**config.mk**
```make
export PLATFORM = ihp-sg13g2
export DESIGN_NAME = alu_exec_stage
export DESIGN_NICKNAME = d
export VERILOG_FILES = /design/src/rtl/alu_exec_stage.sv
export SDC_FILE = /design/constraint.sdc
export NUM_CORES = 1
export LEC_CHECK = 0
export BUFFER_PORTS_ARGS = -buffer_cell sg13g2_buf_2
export CAP_MARGIN = 20
export CORE_MARGIN = 22
export CORE_UTILIZATION = 55
export CTS_BUF_LIST = sg13g2_buf_16
export CTS_CLUSTER_SIZE = 5
export DETAILED_ROUTE_END_ITERATION = 7
export PLACE_DENSITY = 0.79
export SYNTH_ARGS = -nofsm -noshare
export SYNTH_HDL_FRONTEND = slang
export SYNTH_SLANG_ARGS = --single-unit
```
**constraint.sdc**
```tcl
create_clock -name clk -period 1.72 [get_ports clk]
set_input_delay 0.172 -clock clk [delete_from_list [all_inputs] [get_ports clk]]
set_output_delay 0.172 -clock clk [all_outputs]
set_load 0.05 [all_outputs]
```
**src/rtl/alu_exec_stage.sv**
```systemverilog
// Execute stage in front of the 8x8 register bank: operand read, single-cycle ALU
// or shift-add multiply, write-back through the bank write port, zero/carry flags.
module alu_exec_stage #(
   parameter int MUL_CYCLES = 8
) (
   input  logic       clk,
   input  logic       rst,
   input  logic       instr_valid,
   output logic       instr_ready,
   input  logic [3:0] instr_op,
   input  logic [2:0] instr_rd,
   input  logic [2:0] instr_rs1,
   input  logic [2:0] instr_rs2,
   input  logic [7:0] instr_imm,
   output logic [2:0] reg_addr_1,
   output logic [2:0] reg_addr_2,
   input  logic [7:0] reg_data_1,
   input  logic [7:0] reg_data_2,
   output logic       write_enable,
   output logic [2:0] write_addr,
   output logic [7:0] write_data,
   output logic       done,
   output logic       illegal,
   output logic       flag_z,
   output logic       flag_c
);

   localparam logic [1:0] S_IDLE = 2'd0;
   localparam logic [1:0] S_READ = 2'd1;
   localparam logic [1:0] S_EXEC = 2'd2;
   localparam logic [1:0] S_WB   = 2'd3;

   localparam logic [3:0] OP_ADD  = 4'd0;
   localparam logic [3:0] OP_SUB  = 4'd1;
   localparam logic [3:0] OP_AND  = 4'd2;
   localparam logic [3:0] OP_OR   = 4'd3;
   localparam logic [3:0] OP_XOR  = 4'd4;
   localparam logic [3:0] OP_SHL  = 4'd5;
   localparam logic [3:0] OP_SHR  = 4'd6;
   localparam logic [3:0] OP_MUL  = 4'd7;
   localparam logic [3:0] OP_ADDI = 4'd8;
   localparam logic [3:0] OP_LI   = 4'd9;

   localparam logic [3:0] CNT_LAST = 4'(MUL_CYCLES - 1);

   typedef struct packed {
      logic [3:0] op;
      logic [2:0] rd;
      logic [2:0] rs1;
      logic [2:0] rs2;
      logic [7:0] imm;
   } instr_t;

   logic [1:0] state;
   instr_t     ins;
   logic [7:0] opa, opb;
   logic [7:0] res;
   logic       res_c;
   logic [7:0] acc, mcand, mplier, acc_next;
   logic [3:0] cnt;
   logic [7:0] alu_res;
   logic       alu_c;
   logic [8:0] sum9;
   logic       legal, is_mul, run, in_wb;

   assign legal  = (ins.op <= OP_LI);
   assign is_mul = (ins.op == OP_MUL);
   // Outputs are forced low while rst is asserted so an abort never leaks a write.
   assign run    = !rst;
   assign in_wb  = run && (state == S_WB);

   assign instr_ready  = run && (state == S_IDLE);
   assign reg_addr_1   = (run && state != S_IDLE) ? ins.rs1 : 3'd0;
   assign reg_addr_2   = (run && state != S_IDLE) ? ins.rs2 : 3'd0;
   // Bank aliases address 0 onto X1, so rd=0 must never write.
   assign write_enable = in_wb && legal && (ins.rd != 3'd0);
   assign write_addr   = in_wb ? ins.rd : 3'd0;
   assign write_data   = in_wb ? res : 8'd0;
   assign done         = in_wb;
   assign illegal      = in_wb && !legal;

   assign acc_next = mplier[0] ? (acc + mcand) : acc;

   always_comb begin
      alu_res = 8'd0;
      alu_c   = 1'b0;
      sum9    = 9'd0;
      case (ins.op)
         OP_ADD: begin
            sum9    = {1'b0, opa} + {1'b0, opb};
            alu_res = sum9[7:0];
            alu_c   = sum9[8];
         end
         OP_SUB: begin
            alu_res = opa - opb;
            alu_c   = (opa < opb);
         end
         OP_AND:  alu_res = opa & opb;
         OP_OR:   alu_res = opa | opb;
         OP_XOR:  alu_res = opa ^ opb;
         OP_SHL:  alu_res = opa << opb[2:0];
         OP_SHR:  alu_res = opa >> opb[2:0];
         OP_ADDI: begin
            sum9    = {1'b0, opa} + {1'b0, ins.imm};
            alu_res = sum9[7:0];
            alu_c   = sum9[8];
         end
         OP_LI:   alu_res = ins.imm;
         default: ;
      endcase
   end

   always_ff @(posedge clk) begin
      if (rst) begin
         state  <= S_IDLE;
         ins    <= '0;
         opa    <= 8'd0;
         opb    <= 8'd0;
         res    <= 8'd0;
         res_c  <= 1'b0;
         acc    <= 8'd0;
         mcand  <= 8'd0;
         mplier <= 8'd0;
         cnt    <= 4'd0;
         flag_z <= 1'b0;
         flag_c <= 1'b0;
      end else begin
         case (state)
            S_IDLE: begin
               if (instr_valid) begin
                  ins   <= '{op: instr_op, rd: instr_rd, rs1: instr_rs1,
                             rs2: instr_rs2, imm: instr_imm};
                  state <= S_READ;
               end
            end
            S_READ: begin
               opa    <= reg_data_1;
               opb    <= reg_data_2;
               acc    <= 8'd0;
               mcand  <= reg_data_1;
               mplier <= reg_data_2;
               cnt    <= 4'd0;
               state  <= S_EXEC;
            end
            S_EXEC: begin
               if (is_mul) begin
                  // Only the low 8 bits of the product are kept, so bits
                  // shifted out of the multiplicand are simply dropped.
                  acc    <= acc_next;
                  mcand  <= mcand << 1;
                  mplier <= mplier >> 1;
                  cnt    <= cnt + 4'd1;
                  if (cnt == CNT_LAST) begin
                     res   <= acc_next;
                     res_c <= 1'b0;
                     state <= S_WB;
                  end
               end else begin
                  res   <= alu_res;
                  res_c <= alu_c;
                  state <= S_WB;
               end
            end
            default: begin
               if (write_enable) begin
                  flag_z <= (res == 8'd0);
                  flag_c <= res_c;
               end
               state <= S_IDLE;
            end
         endcase
      end
   end

endmodule

```
# After elaboration in Yosys (flattened, before gate mapping)
# Cells that the tools add are included.
[word_totals]
mem_bits_rw = 0
mem_bits_ro = 0
inputBits = 40
wordCells = 89
out_inout_bits = 23
n_memories = 0
latch_bits = 0
reg_bits = 78
[classes]
n_eq_ne = 17
order_cmp = 2
add_sub_neg = 5
multipliers = 0
reduce_logical = 20
n_shift = 2
mux = 23
bitwise = 4
div_mod_pow = 0
[ops]
columns = ["cell", "n"]
rows = [
  ["$pmux 8 s9", 1],
  ["$mux 8", 7],
  ["$pmux 8 s2", 3],
  ["$eq 4x3->1 const B", 5],
  ["$add 8x8->9", 2],
  ["$reduce_and 2->1", 5],
  ["$mux 3", 3],
  ["$add 8x8->8", 1],
  ["$and 8x8->8", 1],
  ["$eq 4x2->1 const B", 2],
  ["$eq 4x4->1 const B", 2],
  ["$logic_not 8->1", 1],
  ["$lt 8x8->1", 1],
  ["$or 8x8->8", 1],
  ["$pmux 4 s2", 1],
  ["$shl 8x3->8", 1],
  ["$shr 8x3->8", 1],
  ["$sub 8x8->8", 1],
  ["$xor 8x8->8", 1],
  ["$logic_and 1x1->1", 6],
  ["$mux 2", 3],
  ["$pmux 2 s3", 1],
  ["$add 4x1->4 const B", 1],
  ["$eq 2x2->1 const B", 2],
  ["16 further kinds", 20],
]

# Depth between registers and ports, before layout
# Gate-level depths: netlist of the first run.
[logic_depth]
depth_word = 5
depth_mapped = 12
ltp_nobuf = 9

# Worst setup path after synthesis of the first run
# OpenSTA, ideal clock, no wires.
[synth_path]
path_type = "register -> register"
startpoint = "register state[1]"
endpoint = "register flag_z"
synth_period_minus_slack_ns = 1.676
path_buffers = 2
path_slack_ns = 0.044
arrival_time_ns = 1.550
stages_incl_launch_ff = 9
t_required_ns = 1.594
setup_ns = 0.126
cell_sequence = "dfrbpq_1 > buf_1 > nand2_1 > buf_1 > nor2_1 > nand3_1 > inv_1 > nand3_1 > a21oi_1"
[synth_between]
elab_chain_cells = 5
elab_cells_between_ends = 10
classes_between = "eq/ne: 3; bitwise: 1; reduce/logical: 6"
[synth_rtl]
columns = ["item", "line", "rtl"]
rows = [
  ["start: declaration", "54", "logic [1:0] state;"],
  ["start signal: assignment", "115", "state <= S_IDLE;"],
  ["start signal: assignment", "133", "state <= S_READ;"],
  ["start signal: assignment", "143", "state <= S_EXEC;"],
  ["$eq 2x2->1", "70", "assign in_wb = run && (state == S_WB);"],
  ["$logic_and 1x1->1", "70", ""],
  ["net done", "22", "output logic done,"],
  ["$logic_and 1x1->1 (2 in a row)", "76", "assign write_enable = in_wb && legal && (ins.rd != 3'd0);"],
  ["net write_enable", "19", "output logic write_enable,"],
  ["$reduce_and 2->1 (no source line)", "-", ""],
  ["end signal: assignment", "166", "flag_z <= (res == 8'd0);"],
  ["end: declaration", "24", "output logic flag_z,"],
]
# The timed path passes the listed nets, and every way through them passes these cells.
# A chain may end at the register's enable or synchronous reset.

# Worst setup path after layout of the first run
[layout_path]
startpoint = "register acc[0]"
endpoint = "register res[6]"
[layout_between]
elab_chain_cells = 4
[layout_rtl]
columns = ["item", "line", "rtl"]
rows = [
  ["start: declaration", "59", "logic [7:0] acc, mcand, mplier, acc_next;"],
  ["start signal: assignment", "149", "acc <= acc_next;"],
  ["$add 8x8->8", "82", "assign acc_next = mplier[0] ? (acc + mcand) : acc;"],
  ["$mux 8", "82", ""],
  ["$mux 8", "153", "if (cnt == CNT_LAST) begin"],
  ["$mux 8", "146", "if (is_mul) begin"],
  ["end signal: assignment", "154", "res <= acc_next;"],
  ["end signal: assignment", "159", "res <= alu_res;"],
  ["end: declaration", "57", "logic [7:0] res;"],
]
# Every way passes these cells. The select of a mux whose other input is x is not followed.

==> results.md, run 1 <==
* Total grt overflow at 0
* Status: complete, but fails checks
* Share of cells above drive strength 1 at 10.8%
* DR DRC count at 0
* Mapped Cells at 861
* Worst skew pair latency at 0.22 ns
* Metal3 Track Usage GR at 16.7%
* Register bit total from synthesis at 78
* WP buf/inv at 0
* Pwr Density at 402 nW/um2
* Clock power frac at 37.4%
* Setup TNS at 0 ns
* Critical path arrival at 1.77 ns
* Crit path max-delay cell type: a221oi_1
* RSZ-0062 raised after global routing: yes
* Root Driver: buf_16
* Peak VDD IR at 19.5 mV
* CP startpoint kind: register
* Post-CTS Hold Buffers at 0
* N_taps at 0
* Seq. cell area at 3840 um2
* Leading cell types by count after synthesis: 136 x nand2_1, 87 x buf_1, 79 x a21oi_1
* Multi-input gate area at 6620 um2
* Final setup viols at 0
* Syn_area_per_cell at 13.1 um2
* Static Leak at 465 nW
* Int Pwr at 4.31 mW
* Remaining antenna violation count at 0
* Pre-CTS WS at 0.00997 ns
* CTS tree: built
* Slew at the pin closest to its max-slew limit at 0.400 ns
* Design Area, Final at 13,500 um2
* Sw Share at 20.8%
* Yosys top cell area share at 34.0%
* DP HPWL at 21.5 mm
* Largest net degree at the start of global routing at 17
* Worst setup margin at 0.0201 ns
* Period Utilization, post-route at 98.8%
* Core box area at 19,900 um2
* Main flop type after synthesis: dfrbpq_1
* Final core utilization at 67.9%
* Initial drt markers at 528
* DR vias at 6,696
* Initial antenna violation count at 0
* Post-route insts no fill at 1,063
* Layout area overhead at 20.5%
* Post-DP Area at 12,600 um2
* CP most frequent cell: a221oi_1
* H-tree levels at 4
* Row count at 37
* Placed Instances at 1,029
* Crit Path Category: reg -> reg
* Largest delay share family, worst path: compound AO/OA/AOI/OAI gates
* Crit path max fanout at 4
* TritonCTS Sinks at 78
* Top cells by area, synth: dfrbpq_1 34%, nand2_1 8.8%, a21oi_1 6.4%
* Final net count at 1,103
* I/O Pins at 63
* Ant diodes at 0
* Routed WL at 27.2 mm
* Starting Density at 56.4%
* GRT Util Overall at 10.5%
* Critical Path Sink Type: register
* Die span in x at 187 um
* Gpl congestion at 0.581
* Post-synthesis sequential area ratio at 34.0%
* Die Footprint at 34,900 um2
* Combinational share of power at 13.6%
* Vias in the first global route at 6,515
* Max-fanout violation count at 1
* Fmax achieved at 0.588 GHz
* Max incr delay on CP at 0.20 ns
* Psw at 1.13 mW
* Failing checks: max-fanout violations
* Routed WL per cell at 25.5 um
* Layout filler cell count at 1,032
* CTS max path bufs at 2
* Metal2 Use GR at 25.9%
* First-pass DRT Iterations at 5
* YS warnings at 1
* Routed vias/inst at 6.30
* Metal4 Resource Use GR at 0.498%
* Total power at 5.44 mW
* Worst relative slew slack at 84.0%
* Num CTS Buffers at 17
* Worst-path clk slew at 0.02 ns
* Synth unique cells at 32
* Mapped Area at 11,200 um2
* Worst path required time at 1.79 ns
* Slew Limit Fails at 0
* Top-count cell post-synth: nand2_1
* Clk_skew at 0.00758 ns
* GRT busiest layer: Metal2
* Min-delay worst type: in -> reg
* Min Tclk post-route at 1.70 ns
* Die height at 187 um
* Maxcap violations at 0
* Critical-path cell list: a21o_1 > a221oi_1 > nor3_1 > or4_1 > o21ai_1 > nand3_1 > a21oi_2 > mux2_1 > a221oi_1
* Biggest area consumer among synthesized cells: dfrbpq_1
* First-pass GRT wire length at 41.9 mm
* Final hold vios at 0
* Hold_ws at 0.125 ns
* Reg power frac at 48.9%
* Port buffer count at 62
-- registers in the layout (all words and copies together), names as in the netlist --
name	cells
ins	21
acc	8
mcand	8
mplier	8
opa	8
opb	8
res	8
cnt	4
state	2
flag_c	1
flag_z	1
res_c	1
-- path summary, 6_finish.rpt --
path / cells after the start / end / slack [ns] / start
worst max-delay path: 9 / res[6] / 0.02 / acc[0]
worst min-delay path: 3 / ins[2] / 0.12 / instr_imm[2]
worst max register to register: 9 / res[6] / 0.02 / acc[0]
worst min register to register: 2 / ins[9] / 0.30 / ins[9]
-- worst min-delay path, stage by stage --
cell and delay, ns:
buf_2 0.06, nand2_1 0.03, a21oi_1 0.05
-- layer usage --
layer	routed length, um	share of wire (%)
Metal3	12000	44
Metal5	95	0.35
Metal4	1720	6.3
Metal2	13300	49
-- timing repair --
action | in CTS | in global routing
setup buffers | 3 | 12
endpoints found under the setup margin | 3 | 8
gates resized for setup | 0 | 23
cloned | 0 | 0
pin swaps | 7 | 24
-- cell type report --
| cell class | instances | share of cell area, % |
|---|---|---|
| Timing Repair Buffer | 200 | 11.9 |
| Inverter | 24 | 0.964 |
| Clock buffer | 17 | 5.69 |
| Sequential cell | 78 | 28.3 |
| Tie cell | 78 | 4.18 |
| Clock inverter | 2 | 0.0804 |
| Multi-Input combinational cell | 664 | 48.9 |
-- logic make-up (layout without fill, tap and decap cells) --
family	Yosys count	after routing	share of synthesized area, %
AND/OR/NAND/NOR	406	406	30.8
other	1	78	0.0646
XOR/XNOR	33	33	4.26
multiplexers	15	15	3.67
buffers and inverters	118	243	7.48
flip-flops	78	78	34.0
AO/OA/AOI/OAI	210	210	19.8
-- layout by cell type (no fill, tap or decap), types with 9 or more instances in the layout --
master	count
nand2b_1	28
nand3_1	32
buf_2	76
inv_1	26
tiehi	78
a21o_1	12
nand2_1	134
and2_1	38
nor2b_1	17
or2_1	9
a221oi_1	43
buf_1	122
nor3_1	41
dfrbpq_1	70
a21oi_1	77
xnor2_1	20
o21ai_1	59
nor2_1	62
nand4_1	10
buf_16	17
a22oi_1	14
xor2_1	13
-- power groups by stage --
stage	registers, mW	logic (mW)	clock network, mW
floorplan	2.63	0.533	0
global placement	2.67	0.696	0
detailed placement	2.68	0.708	0
CTS	2.66	0.713	2.05
global route	2.67	0.811	2.13
finish	2.66	0.742	2.04
No activity file was read; power rests on OpenSTA's default activity.
==> inputs of run 2 (changes only) <==
==> constraint.sdc (replaced) <==
create_clock -name clk -period 1.72 [get_ports clk]
set_input_delay 0.172 -clock clk [delete_from_list [all_inputs] [get_ports clk]]
set_output_delay 0.172 -clock clk [all_outputs]
set_load 0.01 [all_outputs]
==> run 2 against run 1 <==
  * The flow finishes with violations (max-fanout violations, negative setup slack)
  * Wire length is 2.0% higher
  * Core utilization up 0.17 points
  * Combinational power is essentially flat
  * Global-route usage increased by 0.19 points
  * Largest cell class unchanged
  * Largest power group unchanged
==> results.md, run 2 (synthesized netlist as in run 1, its figures left out) <==
* Worst path required time at 1.81 ns (was 1.79 ns)
* Critical Path Sink Type: register (unchanged)
* Post-CTS Hold Buffers at 0 (unchanged)
* Die Footprint at 34,900 um2 (unchanged)
* Commonest cells after routing, fill and taps aside: 135 x nand2_1, 126 x buf_1, 78 x a21oi_1, 78 x tiehi, 75 x buf_2 (was 134 x nand2_1, 122 x buf_1, 78 x tiehi)
* Largest delay share family, worst path: compound AO/OA/AOI/OAI gates (unchanged)
* N_taps at 0 (unchanged)
* Routed vias/inst at 6.36 (was 6.30)
* Pre-CTS WS at -0.0142 ns (was 0.00997 ns)
* Max incr delay on CP at 0.25 ns (was 0.20 ns)
* Worst setup margin at -0.0256 ns (was 0.0201 ns)
* Beginning of the worst hold path: instr_imm[5] (was instr_imm[2])
* Max-fanout violation count at 1 (unchanged)
* Port buffer count at 62 (unchanged)
* CTS tree: built (unchanged)
* Reg2reg start: acc[0] (unchanged)
* Crit path max fanout at 4 (unchanged)
* GRT Util Overall at 10.7% (was 10.5%)
* Final core utilization at 68.1% (was 67.9%)
* Routed WL per cell at 26.0 um (was 25.5 um)
* Critical path arrival at 1.84 ns (was 1.77 ns)
* Initial antenna violation count at 0 (unchanged)
* Max reg flops at 21 (unchanged)
* Starting Density at 56.4% (unchanged)
* Sw Share at 20.8% (about the same)
* Remaining antenna violation count at 0 (unchanged)
* Static Leak at 464 nW (was 465 nW)
* First-pass DRT Iterations at 5 (unchanged)
* Initial drt markers at 540 (was 528)
* Int Pwr at 4.32 mW (was 4.31 mW)
* Num CTS Buffers at 17 (unchanged)
* Crit path max-delay cell type: or4_1 (was a221oi_1)
* Final setup viols at 4 (was 0)
* Worst-path clk slew at 0.02 ns (about the same)
* Slew at the pin closest to its max-slew limit at 0.454 ns (was 0.400 ns)
* Pwr Density at 401 nW/um2 (was 402 nW/um2)
* Die height at 187 um (unchanged)
* Crit Path Category: reg -> reg (unchanged)
* Worst relative slew slack at 81.9% (was 84.0%)
* Clock power frac at 37.4% (about the same)
* Die span in x at 187 um (unchanged)
* Min Tclk post-route at 1.75 ns (was 1.70 ns)
* CP startpoint kind: register (unchanged)
* Fmax achieved at 0.573 GHz (was 0.588 GHz)
* H-tree levels at 4 (unchanged)
* Total grt overflow at 0 (unchanged)
* Share of cells above drive strength 1 at 10.6% (was 10.8%)
* I/O Pins at 63 (unchanged)
* Vias in the first global route at 6,443 (was 6,515)
* Row count at 37 (unchanged)
* Reg power frac at 48.9% (about the same)
* Layout area overhead at 20.8% (was 20.5%)
* Psw at 1.13 mW (about the same)
* Routed Metal3 length at 12.2 mm (was 12.0 mm)
* Combinational share of power at 13.7% (was 13.6%)
* Total power at 5.45 mW (was 5.44 mW)
* DR DRC count at 0 (unchanged)
* Status: complete, but fails checks (unchanged)
* DR vias at 6,775 (was 6,696)
* CP most frequent cell: a221oi_1 (unchanged)
* Clk_skew at 0.00649 ns (was 0.00758 ns)
* Period Utilization, post-route at 101% (was 98.8%)
* WL Metal2 at 13.2 mm (was 13.3 mm)
* Most common cell after layout, fill and taps aside: nand2_1 (unchanged)
* First-pass GRT wire length at 42.3 mm (was 41.9 mm)
* Largest net degree at the start of global routing at 17 (unchanged)
* CTS max path bufs at 2 (unchanged)
* Critical-path cell list: a21o_1 > a221oi_1 > nor3_1 > or4_1 > buf_1 > or2_1 > a221oi_1 > nor4_2 > buf_2 > a22oi_1 > o21ai_1 (was a21o_1 > a221oi_1 > nor3_1 > or4_1 > o21ai_1 > nand3_1 > a21oi_2 > mux2_1 > a221oi_1)
* Maxcap violations at 0 (unchanged)
* Core box area at 19,900 um2 (unchanged)
* Min-delay worst type: in -> reg (unchanged)
* Gpl congestion at 0.585 (was 0.581)
* Routed WL at 27.7 mm (was 27.2 mm)
* Final hold vios at 0 (unchanged)
* Peak VDD IR at 5.11 mV (was 19.5 mV)
* Wire length on Metal4 at 2.31 mm (was 1.72 mm)
* WP buf/inv at 2 (was 0)
* CP startpoint: acc[0] (unchanged)
* TritonCTS Sinks at 78 (unchanged)
* Final net count at 1,106 (was 1,103)
* RSZ-0062 raised after global routing: yes (unchanged)
* Layout filler cell count at 1,029 (was 1,032)
* Ant diodes at 0 (unchanged)
* DP HPWL at 21.8 mm (was 21.5 mm)
* Failing checks: max-fanout violations, negative setup slack (was max-fanout violations)
* Root Driver: buf_16 (unchanged)
* Slew Limit Fails at 0 (unchanged)
* Largest reg by FF count: ins (unchanged)
* Worst skew pair latency at 0.21 ns (was 0.22 ns)
[run 2: per-stage QoR]
stage               hold WS (ns)  cell area, um2  cells  TNS, ns
finish                     0.129           13600   1066  -0.0819
global route              0.0984           13600   1066   -0.583
CTS                       0.0970           13400   1057        0
detailed placement         0.289           12600   1029  -0.0238
global placement           0.285           12600   1029        0
floorplan                  0.273           11800    938        0
[run 2: power groups by stage]
stage               Sequential [mW]  Combinational [mW]  Clock (mW)
finish                         2.66               0.744        2.04
global placement               2.67               0.689           0
CTS                            2.66               0.713        2.05
global route                   2.67               0.814        2.12
detailed placement             2.68               0.701           0
floorplan                      2.63               0.524           0
[run 2: area by class of cell]
type                            count  area (um2)  area share, %
Inverter                           24         131          0.962
Timing Repair Buffer              203        1640           12.1
Sequential cell                    78        3830           28.2
Multi-Input combinational cell    664        6630           48.8
Clock buffer                       17         771           5.68
Clock inverter                      2        10.9         0.0802
Tie cell                           78         566           4.17
[run 2: path summary, 6_finish.rpt]
| path | slack, ns | end | cells past startpoint |
|---|---|---|---|
| setup / recovery | -0.03 | res[7] | 11 |
| hold / removal | 0.13 | ins[5] | 3 |
| setup reg to reg | -0.03 | res[7] | 11 |
| hold reg to reg | 0.29 | ins[13] | 2 |
[run 2: worst register-to-register path, stage by stage (launching register included)]
cell,delay [ns]
dfrbpq_2,0.18
a21o_1,0.14
a221oi_1,0.20
nor3_1,0.09
or4_1,0.25
buf_1,0.09
or2_1,0.11
a221oi_1,0.21
nor4_2,0.11
buf_2,0.10
a22oi_1,0.09
o21ai_1,0.05
[run 2: timing repair]
action	4_1_cts	5_1_grt
hold endpoints to repair	0	0
setup endpoints to repair	3	9
pin swaps	11	21
resized for setup	3	20
cloned	0	0
setup buffers	9	9
[run 2: layer usage]
metal   up-vias  share of wire (%)  track usage, %
Metal5        -               0.19               0
Metal4       11                8.3           0.708
Metal3      363                 44            16.8
Metal2     3024                 48            26.6
Metal1     3377                  -               -
==> inputs of run 3 (changes only) <==
Settings changed: CTS_BUF_LIST sg13g2_buf_16 to not set.
==> run 3 against run 2 <==
  * The run still ends with max-fanout violations, negative setup slack unresolved
  * Sequential share of layout area grew 0.081 points
  * Hold slack lost 0.078 ns
  * Via count shrank 0.52%
  * Global-route usage shrank 0.060 points
  * Critical path type unchanged
  * Power shrank 0.72%
  * Combinational power is essentially flat
  * Largest power group unchanged
  * First-iteration DRC count shrank 6.5%
  * Register-to-register slack gained 0.02 ns
  * Cell count shrank 0.19%
==> results.md, run 3 (synthesized netlist as in run 1, its figures left out) <==
* Worst relative slew slack at 81.2% (was 81.9%)
* WP buf/inv at 2 (unchanged)
* Status: complete, but fails checks (unchanged)
* Combinational share of power at 13.7% (about the same)
* First-pass GRT wire length at 42.3 mm (about the same)
* Worst reg2reg setup slack at -0.003 ns (was -0.03 ns)
* Routed vias/inst at 6.33 (was 6.36)
* Period Utilization, post-route at 100% (was 101%)
* Int Pwr at 4.28 mW (was 4.32 mW)
* Fmax achieved at 0.580 GHz (was 0.573 GHz)
* Largest net degree at the start of global routing at 17 (unchanged)
* Core box area at 19,900 um2 (unchanged)
* Final net count at 1,104 (was 1,106)
* Ant diodes at 0 (unchanged)
* Maxcap violations at 0 (unchanged)
* I/O Pins at 63 (unchanged)
* Num CTS Buffers at 17 (unchanged)
* H-tree levels at 4 (unchanged)
* Critical-path cell list: a21o_1 > a221oi_1 > nor3_1 > or4_1 > buf_1 > or2_1 > a221oi_1 > nor4_2 > buf_2 > a22oi_1 > o21ai_1 (unchanged)
* CTS max path bufs at 2 (unchanged)
* Max incr delay on CP at 0.23 ns (was 0.25 ns)
* Share of cells above drive strength 1 at 10.6% (about the same)
* Largest delay share family, worst path: compound AO/OA/AOI/OAI gates (unchanged)
* Sw Share at 20.9% (was 20.8%)
* Min Tclk post-route at 1.72 ns (was 1.75 ns)
* Layout area overhead at 20.6% (was 20.8%)
* Layout filler cell count at 1,031 (was 1,029)
* Vias in the first global route at 6,441 (was 6,443)
* Row count at 37 (unchanged)
* Port buffer count at 62 (unchanged)
* Pwr Density at 399 nW/um2 (was 401 nW/um2)
* CP startpoint kind: register (unchanged)
* Worst skew pair latency at 0.30 ns (was 0.21 ns)
* Slew at the pin closest to its max-slew limit at 0.470 ns (was 0.454 ns)
* Crit path max fanout at 4 (unchanged)
* Peak VDD IR at 7.47 mV (was 5.11 mV)
* Most common cell after layout, fill and taps aside: nand2_1 (unchanged)
* Crit Path Category: reg -> reg (unchanged)
* First-pass DRT Iterations at 5 (unchanged)
* Psw at 1.13 mW (about the same)
* GRT Util Overall at 10.7% (about the same)
* Routed WL at 27.7 mm (about the same)
* Clk_skew at 0.0137 ns (was 0.00649 ns)
* N_taps at 0 (unchanged)
* Initial drt markers at 505 (was 540)
* Max-fanout violation count at 1 (unchanged)
* Remaining antenna violation count at 0 (unchanged)
* Static Leak at 465 nW (was 464 nW)
* Worst-path clk slew at 0.03 ns (was 0.02 ns)
* Final hold vios at 0 (unchanged)
* DR DRC count at 0 (unchanged)
* Starting Density at 56.4% (unchanged)
* Pre-CTS WS at -0.0142 ns (unchanged)
* Routed WL per cell at 26.0 um (about the same)
* Reg power frac at 49.2% (was 48.9%)
* TritonCTS Sinks at 78 (unchanged)
* DP HPWL at 21.8 mm (unchanged)
* Setup TNS at -0.00344 ns (was -0.0819 ns)
* Critical Path Sink Type: register (unchanged)
* Total grt overflow at 0 (unchanged)
* Total power at 5.41 mW (was 5.45 mW)
* Clock power frac at 37.0% (was 37.4%)
* Crit path max-delay cell type: or4_1 (unchanged)
* Design Area, Final at 13,500 um2 (was 13,600 um2)
* Min-delay worst type: in -> reg (unchanged)
* Post-CTS Hold Buffers at 0 (unchanged)
* Largest reg by FF count: ins (unchanged)
* Final setup viols at 1 (was 4)
* Max reg flops at 21 (unchanged)
* CTS tree: built (unchanged)
* Root Driver: buf_8 (was buf_16)
* Post-DP Area at 12,600 um2 (unchanged)
* Die Footprint at 34,900 um2 (unchanged)
* DR vias at 6,740 (was 6,775)
* Critical path arrival at 1.90 ns (was 1.84 ns)
* CP most frequent cell: a221oi_1 (unchanged)
* Die height at 187 um (unchanged)
* Slew Limit Fails at 0 (unchanged)
* Initial antenna violation count at 0 (unchanged)
* Worst path required time at 1.90 ns (was 1.81 ns)
* Commonest cells after routing, fill and taps aside: 136 x nand2_1, 125 x buf_1, 78 x tiehi (was 135 x nand2_1, 126 x buf_1, 78 x a21oi_1, 78 x tiehi, 75 x buf_2)
* Die span in x at 187 um (unchanged)
* RSZ-0062 raised after global routing: yes (unchanged)
* Failing checks: max-fanout violations, negative setup slack (unchanged)
* Gpl congestion at 0.585 (unchanged)
* Worst setup margin at -0.00344 ns (was -0.0256 ns)
## run 3: cell count changes in the layout (fill, tap and decap cells not counted), sizes merged
cell  change
buf       -2
## run 3: layout make-up
| class | instances | area (um2) | area share, % |
|---|---|---|---|
| tie | 78 | 566 | 4.18 |
| clock inverter | 2 | 10.9 | 0.0804 |
| timing repair buffer | 201 | 1630 | 12.0 |
| multi-input combinational | 664 | 6630 | 49.0 |
| clock buffer | 17 | 749 | 5.53 |
| sequential | 78 | 3830 | 28.3 |
| inverter | 24 | 131 | 0.964 |
## run 3: metal layers
metal	GRT usage (%)	share of wire, %	wire length (um)
Metal3	16.7	44	12200
Metal4	0.669	8.7	2410
Metal5	0	0.19	53
Metal2	26.4	47	13100
## run 3: final timing paths
kind	from	endpoint	cells after the start
min reg2reg	ins[13]	ins[13]	2
min	instr_imm[5]	ins[5]	3
max	acc[0]	res[7]	11
max reg2reg	acc[0]	res[7]	11
## run 3: per-stage QoR
step / cells / hold WS [ns] / utilization, %
finish: 1064 / 0.0516 / 67.9
global route: 1064 / 0.0371 / 67.9
CTS: 1054 / 0.0319 / 67.2
detailed placement: 1029 / 0.289 / 63.1
global placement: 1029 / 0.285 / 63.1
floorplan: 938 / 0.273 / -
## run 3: repair_timing
item / 4_1_cts / 5_1_grt
resized for setup: 3 / 19
setup buffers: 6 / 10
pin swaps: 8 / 14
endpoints found under the setup margin: 3 / 8
## run 3: power by group through the flow
stage	clock network, mW	registers, mW	logic [mW]
global route	2.09	2.67	0.813
detailed placement	0	2.68	0.701
finish	2.00	2.66	0.742
floorplan	0	2.63	0.524
CTS	2.02	2.66	0.711
global placement	0	2.67	0.689
## run 3: worst min-delay path, delay by kind of cell
kind / cells / cell delay [ns]
buffers and inverters: 1 / 0.06
AOI/OAI and AO/OA: 1 / 0.05
and+or+nand+nor: 1 / 0.03
